### config.mk
export PLATFORM = ihp-sg13g2
export DESIGN_NAME = sprite_scan_ctrl
export DESIGN_NICKNAME = d
export VERILOG_FILES = /design/src/rtl/sprite_scan_ctrl.sv
export SDC_FILE = /design/constraint.sdc
export NUM_CORES = 1
export LEC_CHECK = 0
export BUFFER_PORTS_ARGS = -buffer_cell sg13g2_buf_1
export CORE_ASPECT_RATIO = 2
export CORE_MARGIN = 24
export CORE_UTILIZATION = 50
export DETAILED_ROUTE_END_ITERATION = 7
export GPL_TIMING_DRIVEN = 0
export PLACE_DENSITY = 0.78
export RECOVER_POWER = 100
export SETUP_SLACK_MARGIN = 0.3
export SKIP_CTS_REPAIR_TIMING = 1
export SYNTH_ARGS = -nofsm -noshare
export SYNTH_HDL_FRONTEND = slang
export SYNTH_SLANG_ARGS = --single-unit
export TNS_END_PERCENT = 100
### constraint.sdc
create_clock -name clk -period 1.05 [get_ports clk]
set_input_delay 0.21 -clock clk [delete_from_list [all_inputs] [get_ports clk]]
set_output_delay 0.21 -clock clk [all_outputs]
set_load 0.02 [all_outputs]
### src/rtl/sprite_scan_ctrl.sv
// sprite_scan_ctrl: scans a ROWS x COLS 1-bpp sprite out of a row ROM
// as a valid/ready pixel stream with frame and row markers.
module sprite_scan_ctrl #(
  parameter int ROWS = 48,
  parameter int COLS = 64,
  parameter int AW   = 6
) (
  input  logic            clk,
  input  logic            rst_n,
  input  logic            start,
  input  logic            abort,
  output logic [AW-1:0]   rom_addr,
  input  logic [COLS-1:0] rom_data,
  output logic            pix_valid,
  input  logic            pix_ready,
  output logic            pix_data,
  output logic [AW-1:0]   pix_x,
  output logic [AW-1:0]   pix_y,
  output logic            sof,
  output logic            eol,
  output logic            busy,
  output logic            done
);

  typedef enum logic [1:0] {
    IDLE,
    FETCH,
    SHIFT,
    DONE
  } state_e;

  localparam logic [AW-1:0] LAST_COL = AW'(COLS - 1);
  localparam logic [AW-1:0] LAST_ROW = AW'(ROWS - 1);

  state_e          state_q, state_d;
  logic [AW-1:0]   row_q, row_d;
  logic [AW-1:0]   col_q, col_d;
  logic [COLS-1:0] shreg_q, shreg_d;

  always_ff @(posedge clk or negedge rst_n) begin
    if (!rst_n) begin
      state_q <= IDLE;
      row_q   <= '0;
      col_q   <= '0;
      shreg_q <= '1;
    end else begin
      state_q <= state_d;
      row_q   <= row_d;
      col_q   <= col_d;
      shreg_q <= shreg_d;
    end
  end

  // Abort wins over acceptance; idle pixel line is refilled to background.
  always_comb begin
    state_d = state_q;
    row_d   = row_q;
    col_d   = col_q;
    shreg_d = shreg_q;
    unique case (state_q)
      IDLE: begin
        if (start && !abort) begin
          state_d = FETCH;
          row_d   = '0;
          col_d   = '0;
        end
      end
      FETCH: begin
        if (abort) begin
          state_d = IDLE;
          row_d   = '0;
          col_d   = '0;
          shreg_d = '1;
        end else begin
          shreg_d = rom_data;
          state_d = SHIFT;
        end
      end
      SHIFT: begin
        if (abort) begin
          state_d = IDLE;
          row_d   = '0;
          col_d   = '0;
          shreg_d = '1;
        end else if (pix_ready) begin
          shreg_d = {shreg_q[COLS-2:0], 1'b1};
          if (col_q == LAST_COL) begin
            if (row_q != LAST_ROW) begin
              row_d   = row_q + AW'(1);
              col_d   = '0;
              state_d = FETCH;
            end else begin
              state_d = DONE;
            end
          end else begin
            col_d = col_q + AW'(1);
          end
        end
      end
      DONE: begin
        state_d = IDLE;
      end
      default: begin
        state_d = IDLE;
      end
    endcase
  end

  // Row counter doubles as the registered ROM address.
  assign rom_addr  = row_q;
  assign pix_valid = (state_q == SHIFT);
  assign pix_data  = shreg_q[COLS-1];
  assign pix_x     = col_q;
  assign pix_y     = row_q;
  assign sof       = pix_valid && (row_q == '0) && (col_q == '0);
  assign eol       = pix_valid && (col_q == LAST_COL);
  assign busy      = (state_q == FETCH) || (state_q == SHIFT);
  assign done      = (state_q == DONE);

endmodule

==> impl_results.md, run 1 <==
- IO Count: 93
- Fmax: 685.9 MHz
- Leakage power: approximately 300 nW
- Int Power: 8.004 mW
- R2r endpoint: pix_y[3]
- Pre-antenna DRT Iters: 4
- Clock Skew: 0.004587 ns
- Mapped Cells: between 400 and 500
- Synth warnings: 1
- Hold Startpoint: rom_data[30]
- Reg2reg setup slack: -0.41 ns
- P_sw: 1.941 mW
- Initial antenna violation count: 0
- Layout area overhead: 59.55%
- Final critical-path share of the clock period: 138.8%
- First-pass GRT wire length: 26.22 mm
- Pin count of the biggest net entering global routing: 17
- Initial cell density of the core: 51.11%
- PnR worst setup slack: -0.4079 ns
- Syn_area_per_cell: ~15 um^2
- Max incr delay on CP: 0.20 ns
- HP Class: primary input to register
- Routed WL per cell: 30.35 um
- Critical-path cell list: buf_8 > and3_2 > and4_1 > buf_8 > buf_16 > buf_2 > nand4_1 > nor4_2 > a21o_1
- Clock latency on the worst-skew pair: 0.29 ns
- Fillers: 476
- Max-fanout violation count: 1
- Synth area leaders: dfrbpq_1 (53%), o21ai_1 (9.5%), a21oi_1 (8.6%), nor2_1 (7.0%), nand2_1 (6.9%)
- Cell mode on critical path: buf_8
- Cell taking the most area after synthesis: dfrbpq_1
- Hold path depth: 4
- Primary FF master, synth: dfrbpq_1
- Fin nets: 738
- Worst Path Required: between 1 and 1.5 ns
- Setup TNS: -19.09 ns
- Critical path buffer and inverter count: 4
- CTS root buffer: buf_8
- Status: finished, violations left
- Multi-input logic area: 3284 um^2
- Setup-failing EPs final: between 80 and 90
- Hold Vio Cnt, Final: 0
- Register area: 3839 um^2
- Gpl congestion: 0.5465
- Share of layout cells above drive strength 1: 31.13%
- Most common cell in the netlist: dfrbpq_1
- Power per Cell Area: between 800 and 900 nW/um^2
- Yosys cell types: 29
- Die Wd: 132.7 um
- Max-slew violations: 0
- CTS Buf Count: 17
- Tap Count: 0
- RR Startpoint: pix_x[0]
- Sink Count: 78
- Area of the core: 14050 um^2
- Register-to-Register Path Depth: 9
- Post-synth top area share: between 50% and 60%
- Fin crit period: 1.458 ns
- # diodes: 0
- Xor-xnor portion of the synthesized cell area: 0%
- Clock power frac: 34.6%
- Peak supply drop: 12080 uV
- Die height: 217.5 um
- Crit-path slowest cell: dfrbpq_2
- #FFs+latches synth: 78
- Largest family of logic cells by synthesized area: simple AND/OR/NAND/NOR gates
- CP endpoint kind: register
- Row count: 44
- Failing checks: fanout limit, setup timing
- Multiplexer share of the synthesized area: 0%
- Slew HR: 89.70%
- Syn nets: approximately 540
- WS Path Type: register to register
- Hold Crit Endpoint: shreg_q[30]
- Global-route usage over all layers: 8.105%
- H-tree depth: 4
- Clk slew on worst S/H paths: 0.03 ns
- Startpoint Class: register
- Number of global-route vias before repair: roughly 4k
- RSZ-0062 raised after global routing: true
- Delay-heaviest family, CP: simple AND/OR/NAND/NOR gates
- Power Total: 9.945 mW
- DRT iter0 DRCs: 303
- Overflow after GRT: 0
- Synth Cell Area: 7181 um^2
- CP max FO: 7
- Commonest cells post-synth: dfrbpq_1 (78), o21ai_1 (75), nor2_1 (69)
- Simple-gate area share of the yosys netlist: 21.45%
- CTS tree: built
- Via count: roughly 4.3k
- Final antenna-violating net count: 0
- Worst-margin pin slew: 0.2584 ns
- Post-synthesis sequential area ratio: 53.21%
- Routed WL: 20.67 mm
- Power share of the combinational group: between 10% and 20%
- HPWL Detailed: 13.14 mm
- DR vias/cell: 6.355
- Sw frac: around a fifth
- Seq pwr share: 49.9%
- CP Data Arrival Time: 1.63 ns
- Max-cap violations: 0
- Post-synthesis compound-gate area fraction: 19.96%
- Die Area: 28870 um^2
- Drt drc: 0
- Clock Tree Buf Depth: 2
- # port buffers: 92
area by class of cell:
type                    instances  share of cell area, %
plain buffers                  40                  7.348
clock inverters                 2                0.09501
inverters                       8                 0.4434
repair buffers                182                  22.64
clock buffers                  29                  7.300
multi-input cells             342                  28.66
flip-flops and latches         78                  33.51
power groups by stage:
stage                     combinational, mW  sequential (mW)  clock, mW
after global routing                   1.66             4.99       3.58
after CTS                              1.08             4.95       3.45
final                                  1.55             4.96       3.44
after global placement                0.952             4.99          0
after detailed placement               1.06             4.98          0
after floorplan                       0.729             4.93          0
cells in the final DEF (no fill, tap or decap), types with 10 or more instances in the layout:
cell type,count
buf_1,131
o21ai_1,75
a21oi_1,68
dfrbpq_1,68
nor2_1,60
nand2_2,57
buf_8,53
buf_16,39
buf_2,19
nand2_1,12
dfrbpq_2,10
flip-flops by register name (all words and copies together), names as in the netlist:
signal / count
pix_y: 6
shreg_q: 64
pix_x: 6
state_q: 2
worst reg2reg max path, delay by kind of cell, from the launching register on:
kind                   cells  stage delay, ns
buffers and inverters      4            0.32
AO/OA/AOI/OAI              1            0.11
flip-flops                 1            0.20
AND/OR/NAND/NOR            4            0.71
kinds of logic after synthesis:
family,after synthesis
AO/OA/AOI/OAI,154
flip-flops,78
buffers and inverters,48
AND/OR/NAND/NOR,188
how the worst max path moves through the flow:
stage / start / to / slack, ns / cells past startpoint
CTS: state_q[0] / shreg_q[5] / -0.96 / 10
global route: pix_x[0] / pix_y[3] / -0.44 / 9
floorplan: pix_y[0] / pix_x[3] / -0.1 / 7
global placement: rst_n / shreg_q[63] / -1.29 / 1
finish: pix_x[0] / pix_y[3] / -0.41 / 9
detailed placement: abort / shreg_q[58] / -0.94 / 10
per-layer routing:
metal / global-route usage [%] / up-vias / wire length, um
Metal3: 11.49 / 220 / 7846
Metal4: 0.1417 / 0 / 1607
Metal1: - / 2076 / -
Metal2: 21.95 / 2032 / 11220
Metal5: 0 / - / 0
metrics by stage:
step	instance area, um^2	hold WS [ns]	worst slack, ns	util (%)	instances
after floorplan	7771	0.2521	-0.09757	-	468
final	11460	0.1286	-0.4079	81.55	681
after CTS	9620	0.1074	-0.9634	68.47	637
after global placement	8439	0.2650	-1.288	60.06	560
after detailed placement	8773	0.2754	-0.9402	62.44	606
after global routing	11460	0.1066	-0.4397	81.55	681
(Power assumes the default switching activity.)
==> inputs of run 2 (changes only) <==
Settings changed: REMOVE_ABC_BUFFERS set to 1.
==> impl_results.md, run 2 (synthesis results as in run 1) <==
- Leakage power: 321.0 nW (was 301.1 nW)
- RR Startpoint: state_q[0] (was pix_x[0])
- Global-route usage over all layers: 7.488% (was 8.105%)
- Drt drc: 0 (unchanged)
- Cell mode on critical path: buf_8 (unchanged)
- Clock Tree Buf Depth: 2 (unchanged)
- Largest reg by FF count: shreg_q (unchanged)
- Area of the core: 14050 um^2 (unchanged)
- Register-to-Register Path Depth: 11 (was 9)
- Final antenna-violating net count: 0 (unchanged)
- Fin nets: 716 (was 738)
- Tap Count: 0 (unchanged)
- Clk slew on worst S/H paths: 0.03 ns (about the same)
- Worst-margin pin slew: 0.2701 ns (was 0.2584 ns)
- Final critical-path share of the clock period: 133.0% (was 138.8%)
- Critical path depth: 11 (was 9)
- Hold Startpoint: rom_data[0] (was rom_data[30])
- Max-slew violations: 0 (unchanged)
- Max-fanout violation count: 1 (unchanged)
- Slew HR: 89.23% (was 89.70%)
- HPWL Detailed: 12.27 mm (was 13.14 mm)
- Status: finished, violations left (unchanged)
- Die Area: 28870 um^2 (unchanged)
- Routed WL per cell: 29.45 um (was 30.35 um)
- First-pass GRT wire length: 24.19 mm (was 26.22 mm)
- Routed WL: 19.05 mm (was 20.67 mm)
- Gpl congestion: 0.5564 (was 0.5465)
- Most common cell after layout, fill and taps aside: buf_1 (unchanged)
- Pre-antenna DRT Iters: 4 (unchanged)
- HP Class: primary input to register (unchanged)
- Commonest cells after routing, fill and taps aside: buf_1 (123), o21ai_1 (75), nor2_1 (69) (was buf_1 (131), o21ai_1 (75), a21oi_1 (68), dfrbpq_1 (68), nor2_1 (60))
- # diodes: 0 (unchanged)
- CP endpoint kind: register (unchanged)
- Layout area overhead: 48.21% (was 59.55%)
- IO Count: 93 (unchanged)
- Hold path depth: 3 (was 4)
- Peak supply drop: 12140 uV (was 12080 uV)
- Setup-failing EPs final: 81 (was 83)
- Max incr delay on CP: 0.19 ns (was 0.20 ns)
- Share of layout cells above drive strength 1: 24.11% (was 31.13%)
- Largest register FFs: 64 (unchanged)
- Row count: 44 (unchanged)
- Reg2reg setup slack: -0.35 ns (was -0.41 ns)
- DRT iter0 DRCs: 288 (was 303)
- Post-layout util: 75.75% (was 81.55%)
- Fin crit period: 1.397 ns (was 1.458 ns)
- Worst Path Required: 1.21 ns (was 1.22 ns)
- Hold slack final: 0.1106 ns (was 0.1286 ns)
- Via count: 4205 (was 4328)
- Fmax: 715.9 MHz (was 685.9 MHz)
- CTS root buffer: buf_8 (unchanged)
- Number of global-route vias before repair: 3712 (was 3950)
- Clock latency on the worst-skew pair: 0.30 ns (was 0.29 ns)
- Critical-path cell list: nand2b_2 > inv_4 > nand2_2 > buf_8 > o21ai_1 > buf_8 > buf_8 > buf_16 > buf_8 > nand2_1 > o21ai_1 (was buf_8 > and3_2 > and4_1 > buf_8 > buf_16 > buf_2 > nand4_1 > nor4_2 > a21o_1)
- CP max FO: 8 (was 7)
- CTS tree: built (unchanged)
- Clock Skew: 0.01159 ns (was 0.004587 ns)
- CP Data Arrival Time: 1.55 ns (was 1.63 ns)
- Startpoint Class: register (unchanged)
- Critical path buffer and inverter count: 6 (was 4)
- R2r endpoint: shreg_q[36] (was pix_y[3])
- CTS Buf Count: 17 (unchanged)
- Hold Crit Endpoint: shreg_q[0] (was shreg_q[30])
- Hold Vio Cnt, Final: 0 (unchanged)
- H-tree depth: 4 (unchanged)
- PnR worst setup slack: -0.3468 ns (was -0.4079 ns)
- Sink Count: 78 (unchanged)
- Die height: 217.5 um (unchanged)
- WS Path Type: register to register (unchanged)
- Pin count of the biggest net entering global routing: 17 (unchanged)
- Overflow after GRT: 0 (unchanged)
- Initial antenna violation count: 0 (unchanged)
- Initial cell density of the core: 51.11% (unchanged)
- Crit-path slowest cell: dfrbpq_2 (unchanged)
- # port buffers: 92 (unchanged)
- RSZ-0062 raised after global routing: true (unchanged)
- Max-cap violations: 0 (unchanged)
- Die Wd: 132.7 um (unchanged)
- Power per Cell Area: 898.4 nW/um^2 (was 868.0 nW/um^2)
- DR vias/cell: 6.499 (was 6.355)
- Failing checks: fanout limit, setup timing (unchanged)
- Delay-heaviest family, CP: buffers and inverters (was simple AND/OR/NAND/NOR gates)
-- run 2: worst max-delay path by stage --
stage               slack, ns          end        from
floorplan               -3.16   shreg_q[0]  state_q[0]
global placement        -4.18   shreg_q[0]  state_q[0]
detailed placement      -0.72  shreg_q[15]  state_q[0]
CTS                     -0.75  shreg_q[42]  state_q[0]
global route            -0.47  shreg_q[14]  state_q[0]
finish                  -0.35  shreg_q[36]  state_q[0]
-- run 2: layout make-up --
cell class,count,area [um^2]
clock buffer,17,749.3
clock inverter,2,10.89
fill,583,3407
inverter,8,50.80
multi-input combinational,342,3148
sequential,78,3843
timing repair buffer,200,2841
-- run 2: layer usage --
metal / up-vias / wire length [um] / global-route usage [%]
Metal1: 2021 / - / -
Metal2: 2000 / 10820 / 20.16
Metal3: 184 / 7112 / 10.81
Metal4: 0 / 1121 / 0
Metal5: - / 0 / 0
-- run 2: through the flow --
step / cell area, um^2 / worst slack (ns) / cells / total power, mW / TNS [ns]
after floorplan: 6840 / -3.157 / 428 / 5.368 / -211.23
after global placement: 7508 / -4.179 / 520 / 5.641 / -383.58
after detailed placement: 7994 / -0.7183 / 587 / 5.678 / -43.00
after CTS: 8754 / -0.7454 / 606 / 8.940 / -45.47
after global routing: 10640 / -0.4716 / 647 / 9.853 / -29.18
final: 10640 / -0.3468 / 647 / 9.562 / -22.10
-- run 2: worst min-delay path, stage by stage --
cell and delay, ns:
buf_1 0.06, nor3_2 0.04, a21o_1 0.07
-- run 2: report_power, final --
part | internal, mW | switching (mW)
Clock | 2.28 | 0.978
Combinational | 0.728 | 0.637
Sequential | 4.73 | 0.204
Total | 7.74 | 1.82
==> inputs of run 3 (changes only) <==
Settings changed: SKIP_LAST_GASP set to 1.
==> impl_results.md, run 3 (synthesis results as in run 1) <==
- Hold path depth: 3 (unchanged)
- Initial antenna violation count: 0 (unchanged)
- PnR worst setup slack: -0.4277 ns (was -0.3468 ns)
- Worst-margin pin slew: 0.2736 ns (was 0.2701 ns)
- HPWL Detailed: 12.27 mm (unchanged)
- H-tree depth: 4 (unchanged)
- Gpl congestion: 0.5564 (unchanged)
- Area of the core: 14050 um^2 (unchanged)
- Max-fanout violation count: 1 (unchanged)
- Number of global-route vias before repair: 3712 (unchanged)
- # port buffers: 92 (unchanged)
- Hold Startpoint: rom_data[0] (unchanged)
- Power per Cell Area: 901.9 nW/um^2 (was 898.4 nW/um^2)
- Max-slew violations: 0 (unchanged)
- Clock Tree Buf Depth: 2 (unchanged)
- Peak supply drop: 10940 uV (was 12140 uV)
- Non-Filler Cell Area, Final: 10550 um^2 (was 10640 um^2)
- Hold Crit Endpoint: shreg_q[0] (unchanged)
- Register area: 3847 um^2 (was 3843 um^2)
- Slew HR: 89.09% (was 89.23%)
- Final critical-path share of the clock period: 140.7% (was 133.0%)
- Fin nets: 716 (unchanged)
- Global-route usage over all layers: 7.488% (unchanged)
- R2r endpoint: pix_x[4] (was shreg_q[36])
- Share of layout cells above drive strength 1: 22.87% (was 24.11%)
- Leakage power: 325.6 nW (was 321.0 nW)
- CP endpoint kind: register (unchanged)
- Failing checks: fanout limit, setup timing (unchanged)
- CP Data Arrival Time: 1.66 ns (was 1.55 ns)
- Place WS: -0.7183 ns (unchanged)
- Clock latency on the worst-skew pair: 0.30 ns (about the same)
- Die Wd: 132.7 um (unchanged)
- Drt drc: 0 (unchanged)
- Overflow after GRT: 0 (unchanged)
- Multi-input logic area: 3088 um^2 (was 3148 um^2)
- CTS root buffer: buf_8 (unchanged)
- Max-cap violations: 0 (unchanged)
- Sink Count: 78 (unchanged)
- Fmax: 676.7 MHz (was 715.9 MHz)
- DRT iter0 DRCs: 322 (was 288)
- HP Class: primary input to register (unchanged)
- Status: finished, violations left (unchanged)
- Metal2 WL: 10.37 mm (was 10.82 mm)
- DR vias/cell: 6.352 (was 6.499)
- Final Instance Count excl. Fillers: 647 (unchanged)
- Startpoint Class: register (unchanged)
- Fillers: 587 (was 583)
- Tap Count: 0 (unchanged)
- Register-to-Register Path Depth: 7 (was 11)
- Reg2reg setup slack: -0.43 ns (was -0.35 ns)
- Routed WL: 18.41 mm (was 19.05 mm)
- Initial cell density of the core: 51.11% (unchanged)
- Metal4 routed WL: 1.048 mm (was 1.121 mm)
- CTS Buf Count: 17 (unchanged)
- Commonest cells after routing, fill and taps aside: buf_1 (120), o21ai_1 (75), nor2_1 (69) (was buf_1 (123), o21ai_1 (75), nor2_1 (69))
- RSZ-0062 raised after global routing: true (unchanged)
- Fin crit period: 1.478 ns (was 1.397 ns)
- Placed cell areas: 7994 um^2 (unchanged)
- Most common cell after layout, fill and taps aside: buf_1 (unchanged)
- Largest reg by FF count: shreg_q (unchanged)
- # diodes: 0 (unchanged)
- WS Path Type: register to register (unchanged)
- Routed WL per cell: 28.46 um (was 29.45 um)
- Hold Vio Cnt, Final: 0 (unchanged)
- Clk slew on worst S/H paths: 0.03 ns (about the same)
- Die height: 217.5 um (unchanged)
- Final antenna-violating net count: 0 (unchanged)
- Post-layout util: 75.06% (was 75.75%)
- Placed cells: 587 (unchanged)
- CP max FO: 6 (was 8)
- Top sig layer: Metal4 (unchanged)
- Pin count of the biggest net entering global routing: 17 (unchanged)
- Die Area: 28870 um^2 (unchanged)
- Power Total: 9.512 mW (was 9.562 mW)
- CTS tree: built (unchanged)
- RR Startpoint: pix_y[0] (was state_q[0])
- Worst Path Required: 1.23 ns (was 1.21 ns)
- Layout area overhead: 46.87% (was 48.21%)
- Row count: 44 (unchanged)
- Largest register FFs: 64 (unchanged)
- Setup-failing EPs final: 81 (unchanged)
- Via count: 4110 (was 4205)
- First-pass GRT wire length: 24.19 mm (unchanged)
- Clock Skew: 0.007999 ns (was 0.01159 ns)
- IO Count: 93 (unchanged)
- Metal3 wire length: 6.997 mm (was 7.112 mm)
- Pre-antenna DRT Iters: 4 (unchanged)
-- run 3: cell count changes in the layout (fill, tap and decap cells not counted), moves of 2 or more --
cell / delta
dfrbpq_2: +2
dfrbpq_1: -2
nor4_1: +2
buf_1: -3
nand2_1: +9
buf_2: +4
nand2_2: -9
nor4_2: -2
-- run 3: how the worst max path moves through the flow --
stage                           from           to  slack, ns  cells past startpoint
after CTS                 state_q[0]  shreg_q[42]      -0.75                     11
after floorplan           state_q[0]   shreg_q[0]      -3.16                      5
after detailed placement  state_q[0]  shreg_q[15]      -0.72                     11
final                       pix_y[0]     pix_x[4]      -0.43                      7
after global routing        pix_y[0]     pix_x[4]      -0.43                      7
after global placement    state_q[0]   shreg_q[0]      -4.18                      5
-- run 3: final cells by class --
class,instances,area share (%)
clock buffer,17,7.105
clock inverter,2,0.1032
inverter,8,0.4817
multi-input combinational,342,29.28
sequential,78,36.47
timing repair buffer,200,26.56
-- run 3: critical path, stage by stage, from the launching register on --
cell and delay (ns):
dfrbpq_2 0.20, buf_8 0.08, and4_2 0.20, nand3b_1 0.26, buf_1 0.13, or4_1 0.30, nand3_1 0.08, a21o_1 0.12
-- run 3: stage by stage --
stage | TNS, ns | hold slack (ns)
floorplan | -211.23 | 0.2625
global placement | -383.58 | 0.2725
detailed placement | -43.00 | 0.2769
CTS | -45.47 | 0.08855
global route | -26.68 | 0.09164
finish | -20.43 | 0.1148
-- run 3: where the power goes --
part	total [mW]	switching, mW	internal (mW)
clock	3.25	0.964	2.28
sequential	4.92	0.192	4.73
combinational	1.34	0.621	0.721
total	9.51	1.78	7.74
-- run 3: metal layers --
metal / track usage, % / vias up
Metal2: 20.16 / 1930
Metal5: 0 / -
Metal4: 0 / 0
Metal3: 10.81 / 161
Metal1: - / 2019
